File: src/rtl/int_sequencer.sv
// Interrupt entry sequencer: waits for a safe pipeline point, drains older
// instructions, pushes the return PC and loads the PC from the interrupt vector.
module int_sequencer #(
  parameter int              PC_W         = 8,
  parameter logic [PC_W-1:0] VEC_ADDR     = 8'h01,
  parameter int              DRAIN_CYCLES = 3
) (
  input  logic            clk,
  input  logic            rst_n,
  input  logic            intr_in,
  input  logic            hu_stall,
  input  logic            hu_flush,
  input  logic [3:0]      id_ex_opcode,
  input  logic [PC_W-1:0] if_id_pc,
  input  logic            br_redirect,
  input  logic [PC_W-1:0] br_target,
  input  logic [PC_W-1:0] sp_in,
  input  logic            mem_gnt,
  input  logic [PC_W-1:0] mem_rdata,
  input  logic            rti_retire,
  output logic            pc_hold,
  output logic            pipe_flush,
  output logic            mem_req,
  output logic            mem_we,
  output logic [PC_W-1:0] mem_addr,
  output logic [PC_W-1:0] mem_wdata,
  output logic            sp_dec,
  output logic            pc_load,
  output logic [PC_W-1:0] pc_load_val,
  output logic            in_service,
  output logic            busy
);

  localparam int CNT_W = (DRAIN_CYCLES > 1) ? $clog2(DRAIN_CYCLES) : 1;
  localparam logic [CNT_W-1:0] DRAIN_LOAD  = CNT_W'(DRAIN_CYCLES - 1);
  localparam logic [CNT_W-1:0] CNT_ZERO    = {CNT_W{1'b0}};
  localparam logic [CNT_W-1:0] CNT_ONE     = CNT_W'(1);
  localparam logic [3:0]       OPC_OPERAND = 4'd12;
  localparam logic [PC_W-1:0]  PC_ZERO     = {PC_W{1'b0}};

  typedef enum logic [2:0] {
    ST_IDLE    = 3'd0,
    ST_CAPTURE = 3'd1,
    ST_DRAIN   = 3'd2,
    ST_PUSH    = 3'd3,
    ST_VEC     = 3'd4
  } state_t;

  state_t            state_r;
  state_t            state_s;
  logic              intr_q_r;
  logic              pending_r;
  logic              in_service_r;
  logic [PC_W-1:0]   ret_pc_r;
  logic [CNT_W-1:0]  cnt_r;
  logic              hold_r;
  logic              flush_r;
  logic              req_r;
  logic              we_r;
  logic              busy_r;

  logic              edge_s;
  logic              entry_ok_s;
  logic              clr_pending_s;
  logic              push_done_s;
  logic              vec_done_s;

  assign edge_s     = intr_in & ~intr_q_r;
  // Safe point: no stall, no flush, and IF/ID is not an operand byte.
  assign entry_ok_s = pending_r & ~in_service_r & ~hu_stall & ~hu_flush &
                      (id_ex_opcode != OPC_OPERAND);

  // Next-state decode and grant-qualified strobes.
  always_comb begin
    state_s       = state_r;
    clr_pending_s = 1'b0;
    push_done_s   = 1'b0;
    vec_done_s    = 1'b0;
    case (state_r)
      ST_IDLE: begin
        if (entry_ok_s) begin
          state_s = ST_CAPTURE;
        end else begin
          state_s = ST_IDLE;
        end
      end
      ST_CAPTURE: begin
        state_s       = ST_DRAIN;
        clr_pending_s = 1'b1;
      end
      ST_DRAIN: begin
        if (cnt_r == CNT_ZERO) begin
          state_s = ST_PUSH;
        end else begin
          state_s = ST_DRAIN;
        end
      end
      ST_PUSH: begin
        if (mem_gnt) begin
          push_done_s = 1'b1;
          state_s     = ST_VEC;
        end else begin
          state_s = ST_PUSH;
        end
      end
      ST_VEC: begin
        if (mem_gnt) begin
          vec_done_s = 1'b1;
          state_s    = ST_IDLE;
        end else begin
          state_s = ST_VEC;
        end
      end
      default: begin
        state_s = ST_IDLE;
      end
    endcase
  end

  // State register plus registered state-decoded strobes.
  always_ff @(posedge clk) begin
    if (!rst_n) begin
      state_r <= ST_IDLE;
      hold_r  <= 1'b0;
      flush_r <= 1'b0;
      req_r   <= 1'b0;
      we_r    <= 1'b0;
      busy_r  <= 1'b0;
    end else begin
      state_r <= state_s;
      hold_r  <= (state_s != ST_IDLE);
      busy_r  <= (state_s != ST_IDLE);
      flush_r <= (state_s == ST_CAPTURE) || (state_s == ST_DRAIN);
      req_r   <= (state_s == ST_PUSH) || (state_s == ST_VEC);
      we_r    <= (state_s == ST_PUSH);
    end
  end

  // Edge detect; a new edge wins over the capture-time clear so it is kept.
  always_ff @(posedge clk) begin
    if (!rst_n) begin
      intr_q_r  <= 1'b0;
      pending_r <= 1'b0;
    end else begin
      intr_q_r  <= intr_in;
      pending_r <= (pending_r & ~clr_pending_s) | edge_s;
    end
  end

  // In-service flag: set on vector load, cleared by a retiring RTI.
  always_ff @(posedge clk) begin
    if (!rst_n) begin
      in_service_r <= 1'b0;
    end else if (vec_done_s) begin
      in_service_r <= 1'b1;
    end else if (rti_retire && in_service_r) begin
      in_service_r <= 1'b0;
    end else begin
      in_service_r <= in_service_r;
    end
  end

  // Return PC capture with drain-time branch redirect, and drain counter.
  always_ff @(posedge clk) begin
    if (!rst_n) begin
      ret_pc_r <= PC_ZERO;
      cnt_r    <= CNT_ZERO;
    end else begin
      case (state_r)
        ST_CAPTURE: begin
          ret_pc_r <= if_id_pc;
          cnt_r    <= DRAIN_LOAD;
        end
        ST_DRAIN: begin
          if (br_redirect) begin
            ret_pc_r <= br_target;
          end else begin
            ret_pc_r <= ret_pc_r;
          end
          if (cnt_r != CNT_ZERO) begin
            cnt_r <= cnt_r - CNT_ONE;
          end else begin
            cnt_r <= cnt_r;
          end
        end
        default: begin
          ret_pc_r <= ret_pc_r;
          cnt_r    <= cnt_r;
        end
      endcase
    end
  end

  assign pc_hold     = hold_r;
  assign pipe_flush  = flush_r;
  assign mem_req     = req_r;
  assign mem_we      = we_r;
  assign busy        = busy_r;
  assign in_service  = in_service_r;
  assign sp_dec      = push_done_s;
  assign pc_load     = vec_done_s;
  assign pc_load_val = vec_done_s ? mem_rdata : PC_ZERO;
  assign mem_wdata   = we_r ? ret_pc_r : PC_ZERO;
  assign mem_addr    = we_r ? sp_in : (req_r ? VEC_ADDR : PC_ZERO);

endmodule

File: config.mk
export PLATFORM = ihp-sg13g2
export DESIGN_NAME = int_sequencer
export DESIGN_NICKNAME = d
export VERILOG_FILES = /design/src/rtl/int_sequencer.sv
export SDC_FILE = /design/constraint.sdc
export NUM_CORES = 1
export LEC_CHECK = 0
export BUFFER_PORTS_ARGS = -buffer_cell sg13g2_buf_2
export CORE_MARGIN = 20
export CORE_UTILIZATION = 50
export CTS_CLUSTER_DIAMETER = 200
export CTS_CLUSTER_SIZE = 8
export DETAILED_ROUTE_END_ITERATION = 12
export PLACE_DENSITY = 0.87
export SLEW_MARGIN = 40
export SYNTH_ARGS = -nofsm -noshare
export SYNTH_HDL_FRONTEND = slang
export SYNTH_SLANG_ARGS = --single-unit
File: constraint.sdc
create_clock -name clk -period 2.6 [get_ports clk]
set_clock_uncertainty 0.2 [all_clocks]
set_input_delay 0.26 -clock clk [delete_from_list [all_inputs] [get_ports clk]]
set_output_delay 0.26 -clock clk [all_outputs]
set_load 0.01 [all_outputs]
==> summary.md, run 1 <==
| Metric | Value |
|---|---|
| # setup viols final | `0` |
| Worst min path class | `input pin to register` |
| Sw Ratio | `0.166` |
| Post-Route WL | `5.38 mm` |
| Post-CTS setup buffer count | `0` |
| Metal3 routed WL | `2.35 mm` |
| Int Pwr | `0.515 mW` |
| Die area | `11500 µm²` |
| Placement Rows | `17` |
| Fin Setup TNS | `0 ns` |
| DRC Markers | `0` |
| VDD IR-drop max | `0.00102 V` |
| Pwr dens | `202 nW/µm²` |
| Fin crit share | `0.595` |
| Commonest non-fill, non-tap cell in the layout | `buf_2` |
| P_sw | `0.103 mW` |
| Max_cap viols | `0` |
| Starting density of the core | `0.524` |
| DR vias | `1180` |
| Synth Warn # | `1` |
| CTS clock-pin slew for the worst setup and hold paths | `0.06 ns` |
| Leakage power | `94.9 nW` |
| GR Util All Layers | `0.0696` |
| Multi-input logic area | `1090 µm²` |
| Metal4 WL | `43 µm` |
| Layout fillers | `217` |
| Area after DPL | `3000 µm²` |
| Hpwl dp | `4.67 mm` |
| Drt pass-1 iters | `4` |
| Die height | `107 µm` |
| Placeable Area | `4290 µm²` |
| Port buffer count | `75` |
| Slew @ Worst Pin | `0.246 ns` |
| WL/cell | `22.0 µm` |
| Worst reg-to-reg setup slack | `1.31 ns` |
| Vias in the first global route | `1254` |
| Comb pwr share | `0.123` |
| IO Pins | `76` |
| Max-fanout violation count | `0` |
| Design area | `3060 µm²` |
| Final slew viol count | `0` |
| Sinks on the clock net | `20` |
| Register area | `980 µm²` |
| Routability cong. | `0.622` |
| Sequential group share of total power | `0.717` |
| WP data arrival | `1.09 ns` |
| Hold Vio Cnt, Final | `0` |
| Largest net degree at the start of global routing | `9` |
| Most frequent cells in the layout | `buf_2, and2_1, dfrbpq_1, tiehi, nand2b_1` |
| Relative slew slack | `0.902` |
| Post-synth cell types | `29` |
| Tmin final | `1.55 ns` |
| Max Buffers Root-to-Sink | `2` |
| RSZ-0062 raised after global routing | `no` |
| Synthesis-to-finish area growth | `36.1%` |
| Outcome | `complete, no violations` |
| Tap cells | `0` |
| Htree depth | `2` |
| Root Driver | `buf_2` |
| Die width | `107 µm` |
| CP startpoint kind | `register` |
| N_diodes | `0` |
| Fmax | `646 MHz` |
| Worst-Skew Late Latency | `0.19 ns` |
| FF+latch count, synth | `20` |
| Global-route wire length before repair | `8.26 mm` |
| Total grt overflow | `0` |
| Initial antenna violation count | `0` |
| DRT iter0 DRCs | `48` |
| Cell count after synthesis | `144` |
| Clock power frac | `0.160` |
| Data required, critical path | `2.14 ns` |
| WS Path Type | `register to primary output` |
| Part of the Yosys area used for sequential elements | `0.436` |
| Vias per cell | `4.82` |
| Synth Area per Inst | `15.6 µm²` |
| Final-stage net count | `291` |
| Share of cells above drive strength 1 | `0.408` |
| Wl on Metal2 | `2.98 mm` |
| TritonCTS buffer count | `5` |
| CP endpoint kind | `primary output` |
| TritonCTS clock tree | `done` |
| Antenna viol nets, final | `0` |
| Post-Syn Area | `2250 µm²` |
| Max FO, Critical Path | `8` |
## registers in the layout, summed over array words and instances (netlist names)
signal / cells
mem_we: 1
in_service: 1
pipe_flush: 1
pending_r: 1
ret_pc_r: 8
mem_req: 1
busy: 1
state_r: 3
intr_q_r: 1
cnt_r: 2
## power by group through the flow
stage	Clock [mW]	Combinational [mW]	Sequential, mW
3_5_place_dp	0	0.0746	0.450
5_1_grt	0.115	0.0839	0.444
3_3_place_gp	0	0.0735	0.450
2_1_floorplan	0	0.0449	0.449
4_1_cts	0.104	0.0749	0.443
6_report	0.0992	0.0758	0.443
## layout make-up
cell class,instances,share of cell area
inverter,6,0.0107
multi-input combinational,109,0.358
tie,20,0.0474
sequential,20,0.320
clock buffer,5,0.0148
timing repair buffer,85,0.249
## stage by stage
step	hold WS (ns)	instances	utilization	total power [mW]	worst slack (ns)
global placement	0.0949	239	0.699	0.523	1.33
CTS	0.0118	244	0.710	0.622	1.05
global route	0.0315	245	0.714	0.643	0.940
floorplan	0.0817	163	-	0.494	1.44
finish	0.0558	245	0.714	0.618	1.05
detailed placement	0.108	239	0.699	0.525	1.28
## metal layers
metal | vias to the layer above | part of all wire | GRT usage
Metal3 | 14 | 0.44 | 0.105
Metal5 | - | 0 | 0
Metal2 | 501 | 0.55 | 0.184
Metal4 | 0 | 0.0080 | 0
Metal1 | 665 | - | -
## cells by family after synthesis
kind of cell / count (synthesis) / share of synthesized area
multiplexers: 1 / 0.00807
buffers and inverters: 14 / 0.0743
AND/OR/NAND/NOR: 87 / 0.387
flip-flops: 20 / 0.436
AO/OA/AOI/OAI: 21 / 0.0912
other: 1 / 0.00323
## Yosys cell counts
library cell	count	area share
a21o_1	1	0.0057
a21oi_1	11	0.044
a21oi_2	1	0.0065
a22oi_1	3	0.014
and2_1	28	0.11
and3_1	2	0.011
buf_1	3	0.0097
buf_16	1	0.020
buf_4	3	0.019
buf_8	1	0.010
dfrbpq_1	20	0.44
inv_1	6	0.015
mux2_1	1	0.0081
nand2_1	1	0.0032
nand2b_1	13	0.052
nand3_1	1	0.0040
nand3b_1	2	0.011
nor2_1	12	0.039
nor2_2	1	0.0048
nor2b_1	2	0.0081
nor2b_2	2	0.011
nor3_1	3	0.012
nor3_2	8	0.058
nor4_1	1	0.0048
o21ai_1	5	0.020
or2_1	1	0.0040
or2_2	8	0.039
or3_1	2	0.011
tiehi	1	0.0032
## critical path, cell delays in order (launching register included)
cell and delay, ns:
dfrbpq_1 0.21, buf_1 0.15, and3_1 0.18, buf_1 0.16, and2_1 0.12, buf_2 0.09
## path summary, 6_finish.rpt
path                          from  cells after the start                    end
max          state_r[2]$_SDFF_PN0_                      5         pc_load_val[3]
min                          rst_n                      2  cnt_r[0]$_SDFFE_PN0P_
max reg2reg  state_r[0]$_SDFF_PN0_                      5        busy$_SDFF_PN0_
min reg2reg   pending_r$_SDFF_PN0_                      2   pending_r$_SDFF_PN0_
## timing repair
action,CTS,global route
endpoints found under the setup margin,0,0
hold buffers,0,1
hold endpoints to repair,0,1
gates resized for setup,0,0
(Power assumes the default switching activity.)
==> inputs of run 2 (changes only) <==
--- a/config.mk
+++ b/config.mk
@@ -7,11 +7,11 @@
 export LEC_CHECK = 0
 export BUFFER_PORTS_ARGS = -buffer_cell sg13g2_buf_2
 export CORE_MARGIN = 20
-export CORE_UTILIZATION = 50
+export CORE_UTILIZATION = 46
 export CTS_CLUSTER_DIAMETER = 200
 export CTS_CLUSTER_SIZE = 8
 export DETAILED_ROUTE_END_ITERATION = 12
-export PLACE_DENSITY = 0.87
+export PLACE_DENSITY = 0.81
 export SLEW_MARGIN = 40
 export SYNTH_ARGS = -nofsm -noshare
 export SYNTH_HDL_FRONTEND = slang
==> constraint.sdc (replaced) <==
create_clock -name clk -period 1.6 [get_ports clk]
set_clock_uncertainty 0.2 [all_clocks]
set_input_delay 0.16 -clock clk [delete_from_list [all_inputs] [get_ports clk]]
set_output_delay 0.16 -clock clk [all_outputs]
set_load 0.01 [all_outputs]
==> summary.md, run 2 (synthesis results as in run 1) <==
| Metric | Value |
|---|---|
| Outcome | `complete, no violations` |
| Crit path largest cell delay | `0.22 ns (about the same)` |
| Max stage delay cell, worst path | `dfrbpq_1` |
| Leakage power | `103 nW (+8.8%)` |
| Layout fillers | `222 (+2.3%)` |
| CP startpoint kind | `register` |
| R2r worst-path depth | `5 (unchanged)` |
| Root Driver | `buf_4` |
| Slew @ Worst Pin | `0.249 ns (+0.00316 ns)` |
| CP cell instances | `nor2_2 > and3_1 > buf_1 > and2_1 > buf_2` |
| Antenna viol nets, final | `0 (unchanged)` |
| Crit-path leading delay family | `simple AND/OR/NAND/NOR gates` |
| Final-stage net count | `294 (+1.0%)` |
| Metal4 WL | `62 µm (+44%)` |
| Sinks on the clock net | `20 (unchanged)` |
| Tap cells | `0 (unchanged)` |
| Drt pass-1 iters | `4 (unchanged)` |
| Fmax | `717 MHz` |
| Commonest non-fill, non-tap cell in the layout | `buf_2` |
| Total grt overflow | `0 (unchanged)` |
| Biggest regs | `ret_pc_r x8, state_r x3, cnt_r x2` |
| GR Util All Layers | `0.0674 (-0.00215)` |
| Worst min path class | `input pin to register` |
| Post-CTS setup buffer count | `0 (unchanged)` |
| Routability cong. | `0.610 (-1.8%)` |
| Synthesis-to-finish area growth | `39.5%` |
| Non-filler cells, final | `248 (+1.2%)` |
| Vias per cell | `4.85 (+0.80%)` |
| Hold Vio Cnt, Final | `0 (unchanged)` |
| Hpwl dp | `4.76 mm (+2.0%)` |
| Max reg flops | `8 (unchanged)` |
| CP endpoint kind | `primary output` |
| RSZ-0062 raised after global routing | `no` |
| Fin crit share | `0.872` |
| Fin Setup TNS | `0 ns (unchanged)` |
| VDD IR-drop max | `0.00460 V (+350%)` |
| WHS | `0.0560 ns (+0.000211 ns)` |
| Htree depth | `2 (unchanged)` |
| Placement Rows | `17 (unchanged)` |
| Share of cells above drive strength 1 | `0.403 (-0.00494)` |
| Pwr dens | `343 nW/µm² (+70%)` |
| Placed Cells | `239 (unchanged)` |
| Vias in the first global route | `1313 (+4.7%)` |
| Largest net degree at the start of global routing | `9 (unchanged)` |
| Placeable Area | `4470 µm² (+4.3%)` |
| Critical path buffers and inverters | `2 (-1)` |
| Largest reg by FF count | `ret_pc_r` |
| Die area | `12100 µm² (+5.4%)` |
| Die height | `110 µm (+2.7%)` |
| Initial antenna violation count | `0 (unchanged)` |
| CTS clock-pin slew for the worst setup and hold paths | `0.04 ns (-0.02 ns)` |
| Wl on Metal2 | `3.12 mm (+4.6%)` |
| Design area | `3140 µm² (+2.5%)` |
| Most frequent cells in the layout | `buf_2, and2_1, dfrbpq_1, tiehi, nand2b_1` |
| Relative slew slack | `0.901 (-0.00126)` |
| TritonCTS buffer count | `5 (unchanged)` |
| Final slew viol count | `0 (unchanged)` |
| Max_cap viols | `0 (unchanged)` |
| Port buffer count | `75 (unchanged)` |
| WP data arrival | `1.03 ns (-0.06 ns)` |
| Area after DPL | `3000 µm² (unchanged)` |
| Tmin final | `1.39 ns` |
| # setup viols final | `0 (unchanged)` |
| Metal3 routed WL | `2.52 mm (+6.8%)` |
| Worst-Skew Late Latency | `0.18 ns (about the same)` |
| WS Path Type | `register to primary output` |
| TritonCTS clock tree | `done` |
| Data required, critical path | `1.24 ns (-0.90 ns)` |
| DR vias | `1204 (+2.0%)` |
| DRC Markers | `0 (unchanged)` |
| DRT iter0 DRCs | `89 (+85%)` |
| N_diodes | `0 (unchanged)` |
| Max Buffers Root-to-Sink | `2 (unchanged)` |
| Global-route wire length before repair | `8.82 mm (+6.8%)` |
| Die width | `110 µm (+2.7%)` |
| IO Pins | `76 (unchanged)` |
| Hold Crit Depth | `4 (+2)` |
| Starting density of the core | `0.503 (-0.0217)` |
| WL/cell | `23.0 µm (+4.6%)` |
| Max FO, Critical Path | `8 (unchanged)` |
| Max-fanout violation count | `0 (unchanged)` |
| Final core utilization | `0.701 (-0.0125)` |
| CP Depth | `5 (unchanged)` |
| Post-Route WL | `5.70 mm (+5.9%)` |
-- run 2: cell types whose count changed in the layout (fill, tap and decap cells not counted), sizes merged --
cell,change
dlygate4sd3,+3
-- run 2: timing repair --
action | 4_1_cts | 5_1_grt
hold buffers | 4 | 0
gates resized for setup | 0 | 0
hold endpoints to repair | 5 | 0
-- run 2: power by group --
| group | switching, mW | internal (mW) |
|---|---|---|
| clock | 0.107 | 0.115 |
| combinational | 0.0583 | 0.0692 |
| sequential | 0.0120 | 0.713 |
| total | 0.178 | 0.897 |
-- run 2: path summary, 6_finish.rpt --
check	start	endpoint	slack, ns
worst min-delay path	mem_gnt	in_service$_SDFFE_PN0P_	0.06
worst max register to register	state_r[0]$_SDFF_PN0_	busy$_SDFF_PN0_	0.37
worst max-delay path	state_r[0]$_SDFF_PN0_	pc_load_val[3]	0.21
worst min register to register	pending_r$_SDFF_PN0_	pending_r$_SDFF_PN0_	0.12
-- run 2: area by class of cell --
| class | count | area, µm² | area share |
|---|---|---|---|
| Multi-Input combinational cell | 109 | 1090 | 0.349 |
| Sequential cell | 20 | 980 | 0.313 |
| Tie cell | 20 | 145 | 0.0463 |
| Clock buffer | 5 | 72.6 | 0.0231 |
| Inverter | 6 | 32.7 | 0.0104 |
| Timing Repair Buffer | 88 | 811 | 0.259 |
-- run 2: through the flow --
stage,setup slack (ns),total power [mW]
floorplan,0.543,0.803
global placement,0.391,0.851
detailed placement,0.375,0.854
CTS,0.217,1.08
global route,0.110,1.12
finish,0.205,1.08
-- run 2: worst reg2reg max path, stage delays in order (launching register included) --
cell and delay (ns):
dfrbpq_1 0.23, buf_1 0.16, nor2b_2 0.17, a22oi_1 0.12
o21ai_1 0.13, or3_1 0.11
-- run 2: layer usage --
layer,vias up,track usage,share of wire
Metal1,672,-,-
Metal2,518,0.175,0.55
Metal3,14,0.104,0.44
Metal4,0,0,0.011
Metal5,-,0,0
==> inputs of run 3 (changes only) <==
--- a/config.mk
+++ b/config.mk
@@ -11,6 +11,7 @@
 export CTS_CLUSTER_DIAMETER = 200
 export CTS_CLUSTER_SIZE = 8
 export DETAILED_ROUTE_END_ITERATION = 12
+export GPL_TIMING_DRIVEN = 0
 export PLACE_DENSITY = 0.81
 export SLEW_MARGIN = 40
 export SYNTH_ARGS = -nofsm -noshare
==> summary.md, run 3 (synthesis results as in run 1) <==
| Metric | Value |
|---|---|
| Vias in the first global route | `1287 (-2.0%)` |
| P_sw | `0.180 mW (+1.2%)` |
| Final core utilization | `0.734 (+0.0333)` |
| Port buffer count | `75 (unchanged)` |
| DRT iter0 DRCs | `42 (-53%)` |
| Area after DPL | `3120 µm² (+4.0%)` |
| Final slew viol count | `0 (unchanged)` |
| CP endpoint kind | `primary output` |
| Share of cells above drive strength 1 | `0.430 (+0.0265)` |
| Post-Route WL | `5.73 mm (+0.53%)` |
| Final-stage net count | `302 (+2.7%)` |
| Max reg flops | `8 (unchanged)` |
| TritonCTS buffer count | `5 (unchanged)` |
| Initial antenna violation count | `0 (unchanged)` |
| Tap cells | `0 (unchanged)` |
| Multi-input logic area | `1090 µm² (unchanged)` |
| Comb pwr share | `0.131 (+0.012)` |
| Hold endpoint | `state_r[0]$_SDFF_PN0_` |
| Htree depth | `2 (unchanged)` |
| Register area | `983 µm² (+0.37%)` |
| Commonest non-fill, non-tap cell in the layout | `buf_2` |
| Tmin final | `1.53 ns (+0.133 ns)` |
| Largest net degree at the start of global routing | `9 (unchanged)` |
| Sw Ratio | `0.165 (-0.000170)` |
| Worst min path class | `input pin to register` |
| Hold Vio Cnt, Final | `0 (unchanged)` |
| VDD IR-drop max | `0.00350 V (-24%)` |
| Most frequent cells in the layout | `buf_2, and2_1, tiehi` |
| Placed Cells | `245 (+2.5%)` |
| R2R Path Start | `state_r[1]$_SDFF_PN0_` |
| R2r endpoint | `ret_pc_r[4]$_SDFFE_PN0P_` |
| Design area | `3280 µm² (+4.7%)` |
| Antenna viol nets, final | `0 (unchanged)` |
| Global-route wire length before repair | `8.83 mm (about the same)` |
| DR vias | `1282 (+6.5%)` |
| Outcome | `complete, no violations` |
| Worst-Skew Late Latency | `0.19 ns (about the same)` |
| GR Util All Layers | `0.0669 (-0.000594)` |
| Max Buffers Root-to-Sink | `2 (unchanged)` |
| RSZ-0062 raised after global routing | `no` |
| CP startpoint kind | `register` |
| IO Pins | `76 (unchanged)` |
| WL/cell | `22.4 µm (-2.6%)` |
| Root Driver | `buf_4` |
| Hold Crit Depth | `4 (unchanged)` |
| Largest reg by FF count | `ret_pc_r` |
| Sequential group share of total power | `0.666 (-0.009)` |
| Vias per cell | `5.01 (+3.2%)` |
| Drt pass-1 iters | `4 (unchanged)` |
| Placement Rows | `17 (unchanged)` |
| Synthesis-to-finish area growth | `46.1%` |
| Total grt overflow | `0 (unchanged)` |
| Die area | `12100 µm² (unchanged)` |
| Max_cap viols | `0 (unchanged)` |
| # setup viols final | `0 (unchanged)` |
| DRC Markers | `0 (unchanged)` |
| Routability cong. | `0.613 (+0.44%)` |
| Starting density of the core | `0.503 (unchanged)` |
| Biggest regs | `ret_pc_r x8, state_r x3, cnt_r x2` |
| Hpwl dp | `4.91 mm (+3.2%)` |
| Die height | `110 µm (unchanged)` |
| Pwr dens | `332 nW/µm² (-3.3%)` |
| Fmax | `655 MHz (-8.7%)` |
| CTS clock-pin slew for the worst setup and hold paths | `0.04 ns (about the same)` |
| Clock power frac | `0.204 (-0.003)` |
| Layout fillers | `226 (+1.8%)` |
| Max FO, Critical Path | `8 (unchanged)` |
| Worst reg-to-reg setup slack | `0.19 ns (-0.18 ns)` |
| Max-fanout violation count | `0 (unchanged)` |
| TritonCTS clock tree | `done` |
| Non-filler cells, final | `256 (+3.2%)` |
| Slew @ Worst Pin | `0.220 ns (-0.0295 ns)` |
| WS Path Type | `register to primary output` |
| Placeable Area | `4470 µm² (unchanged)` |
| Sinks on the clock net | `20 (unchanged)` |
| Leakage power | `96.9 nW (-6.2%)` |
| Fin Setup TNS | `0 ns (unchanged)` |
| WP data arrival | `1.17 ns (+0.14 ns)` |
| R2r worst-path depth | `8 (+3)` |
| Fin crit share | `0.955 (+0.0830)` |
| Die width | `110 µm (unchanged)` |
| Data required, critical path | `1.24 ns (about the same)` |
| HP Start | `hu_flush` |
| N_diodes | `0 (unchanged)` |
| Relative slew slack | `0.912 (+0.0118)` |
| Int Pwr | `0.909 mW (+1.3%)` |
## run 3: changes by cell type in the layout (fill, tap and decap cells not counted)
cell      delta
buf_4        +4
buf_2        +2
dfrbpq_1     -2
dfrbpq_2     +2
buf_16       +1
buf_8        +1
## run 3: worst max-delay path by stage
stage	from	end	slack [ns]	cells past startpoint
after floorplan	state_r[1]$_SDFF_PN0_	pc_load_val[0]	0.54	5
after detailed placement	state_r[1]$_SDFF_PN0_	ret_pc_r[6]$_SDFFE_PN0P_	0.08	8
after global routing	state_r[1]$_SDFF_PN0_	pc_load_val[2]	0.01	8
after global placement	state_r[0]$_SDFF_PN0_	pc_load_val[0]	0.45	6
after CTS	state_r[0]$_SDFF_PN0_	pc_load_val[3]	0.005	8
final	state_r[1]$_SDFF_PN0_	pc_load_val[3]	0.07	8
## run 3: cell type report
class	instances	area share
tie cells	20	0.0442
repair buffers	88	0.250
inverters	6	0.00994
flip-flops and latches	20	0.299
multi-input cells	109	0.333
clock buffers	5	0.0221
plain buffers	8	0.0409
## run 3: through the flow
stage / setup WS [ns] / power [mW] / hold WS (ns)
after global routing: 0.0133 / 1.13 / 0.0663
final: 0.0724 / 1.09 / 0.0625
after floorplan: 0.543 / 0.803 / 0.0465
after global placement: 0.447 / 0.858 / 0.0985
after CTS: 0.00526 / 1.09 / 0.0617
after detailed placement: 0.0791 / 0.865 / 0.107
## run 3: worst max-delay path: stages (launching register included)
cell	delay [ns]
dfrbpq_2	0.20
buf_16	0.08
buf_2	0.11
nor2_2	0.08
and3_1	0.13
buf_4	0.09
buf_4	0.10
and2_1	0.10
buf_2	0.09
## run 3: what timing repair did
item                                    CTS  global route
pin swaps                                 1             1
hold endpoints to repair                  5             0
hold buffers                              4             0
resized for setup                         3             3
setup buffers                             0             2
endpoints found under the setup margin    8             8
## run 3: metal layers
layer	wire, µm	global-route usage	share of wire	up-vias
Metal5	12	0	0.0021	-
Metal4	112	0	0.020	2
Metal3	2450	0.101	0.43	24
Metal2	3150	0.176	0.55	568
Metal1	-	-	-	688
## run 3: power by group through the flow
stage | registers, mW | logic [mW] | clock network (mW)
5_1_grt | 0.726 | 0.156 | 0.246
6_report | 0.725 | 0.142 | 0.222
3_3_place_gp | 0.731 | 0.127 | 0
4_1_cts | 0.724 | 0.140 | 0.227
3_5_place_dp | 0.732 | 0.133 | 0
2_1_floorplan | 0.730 | 0.0729 | 0
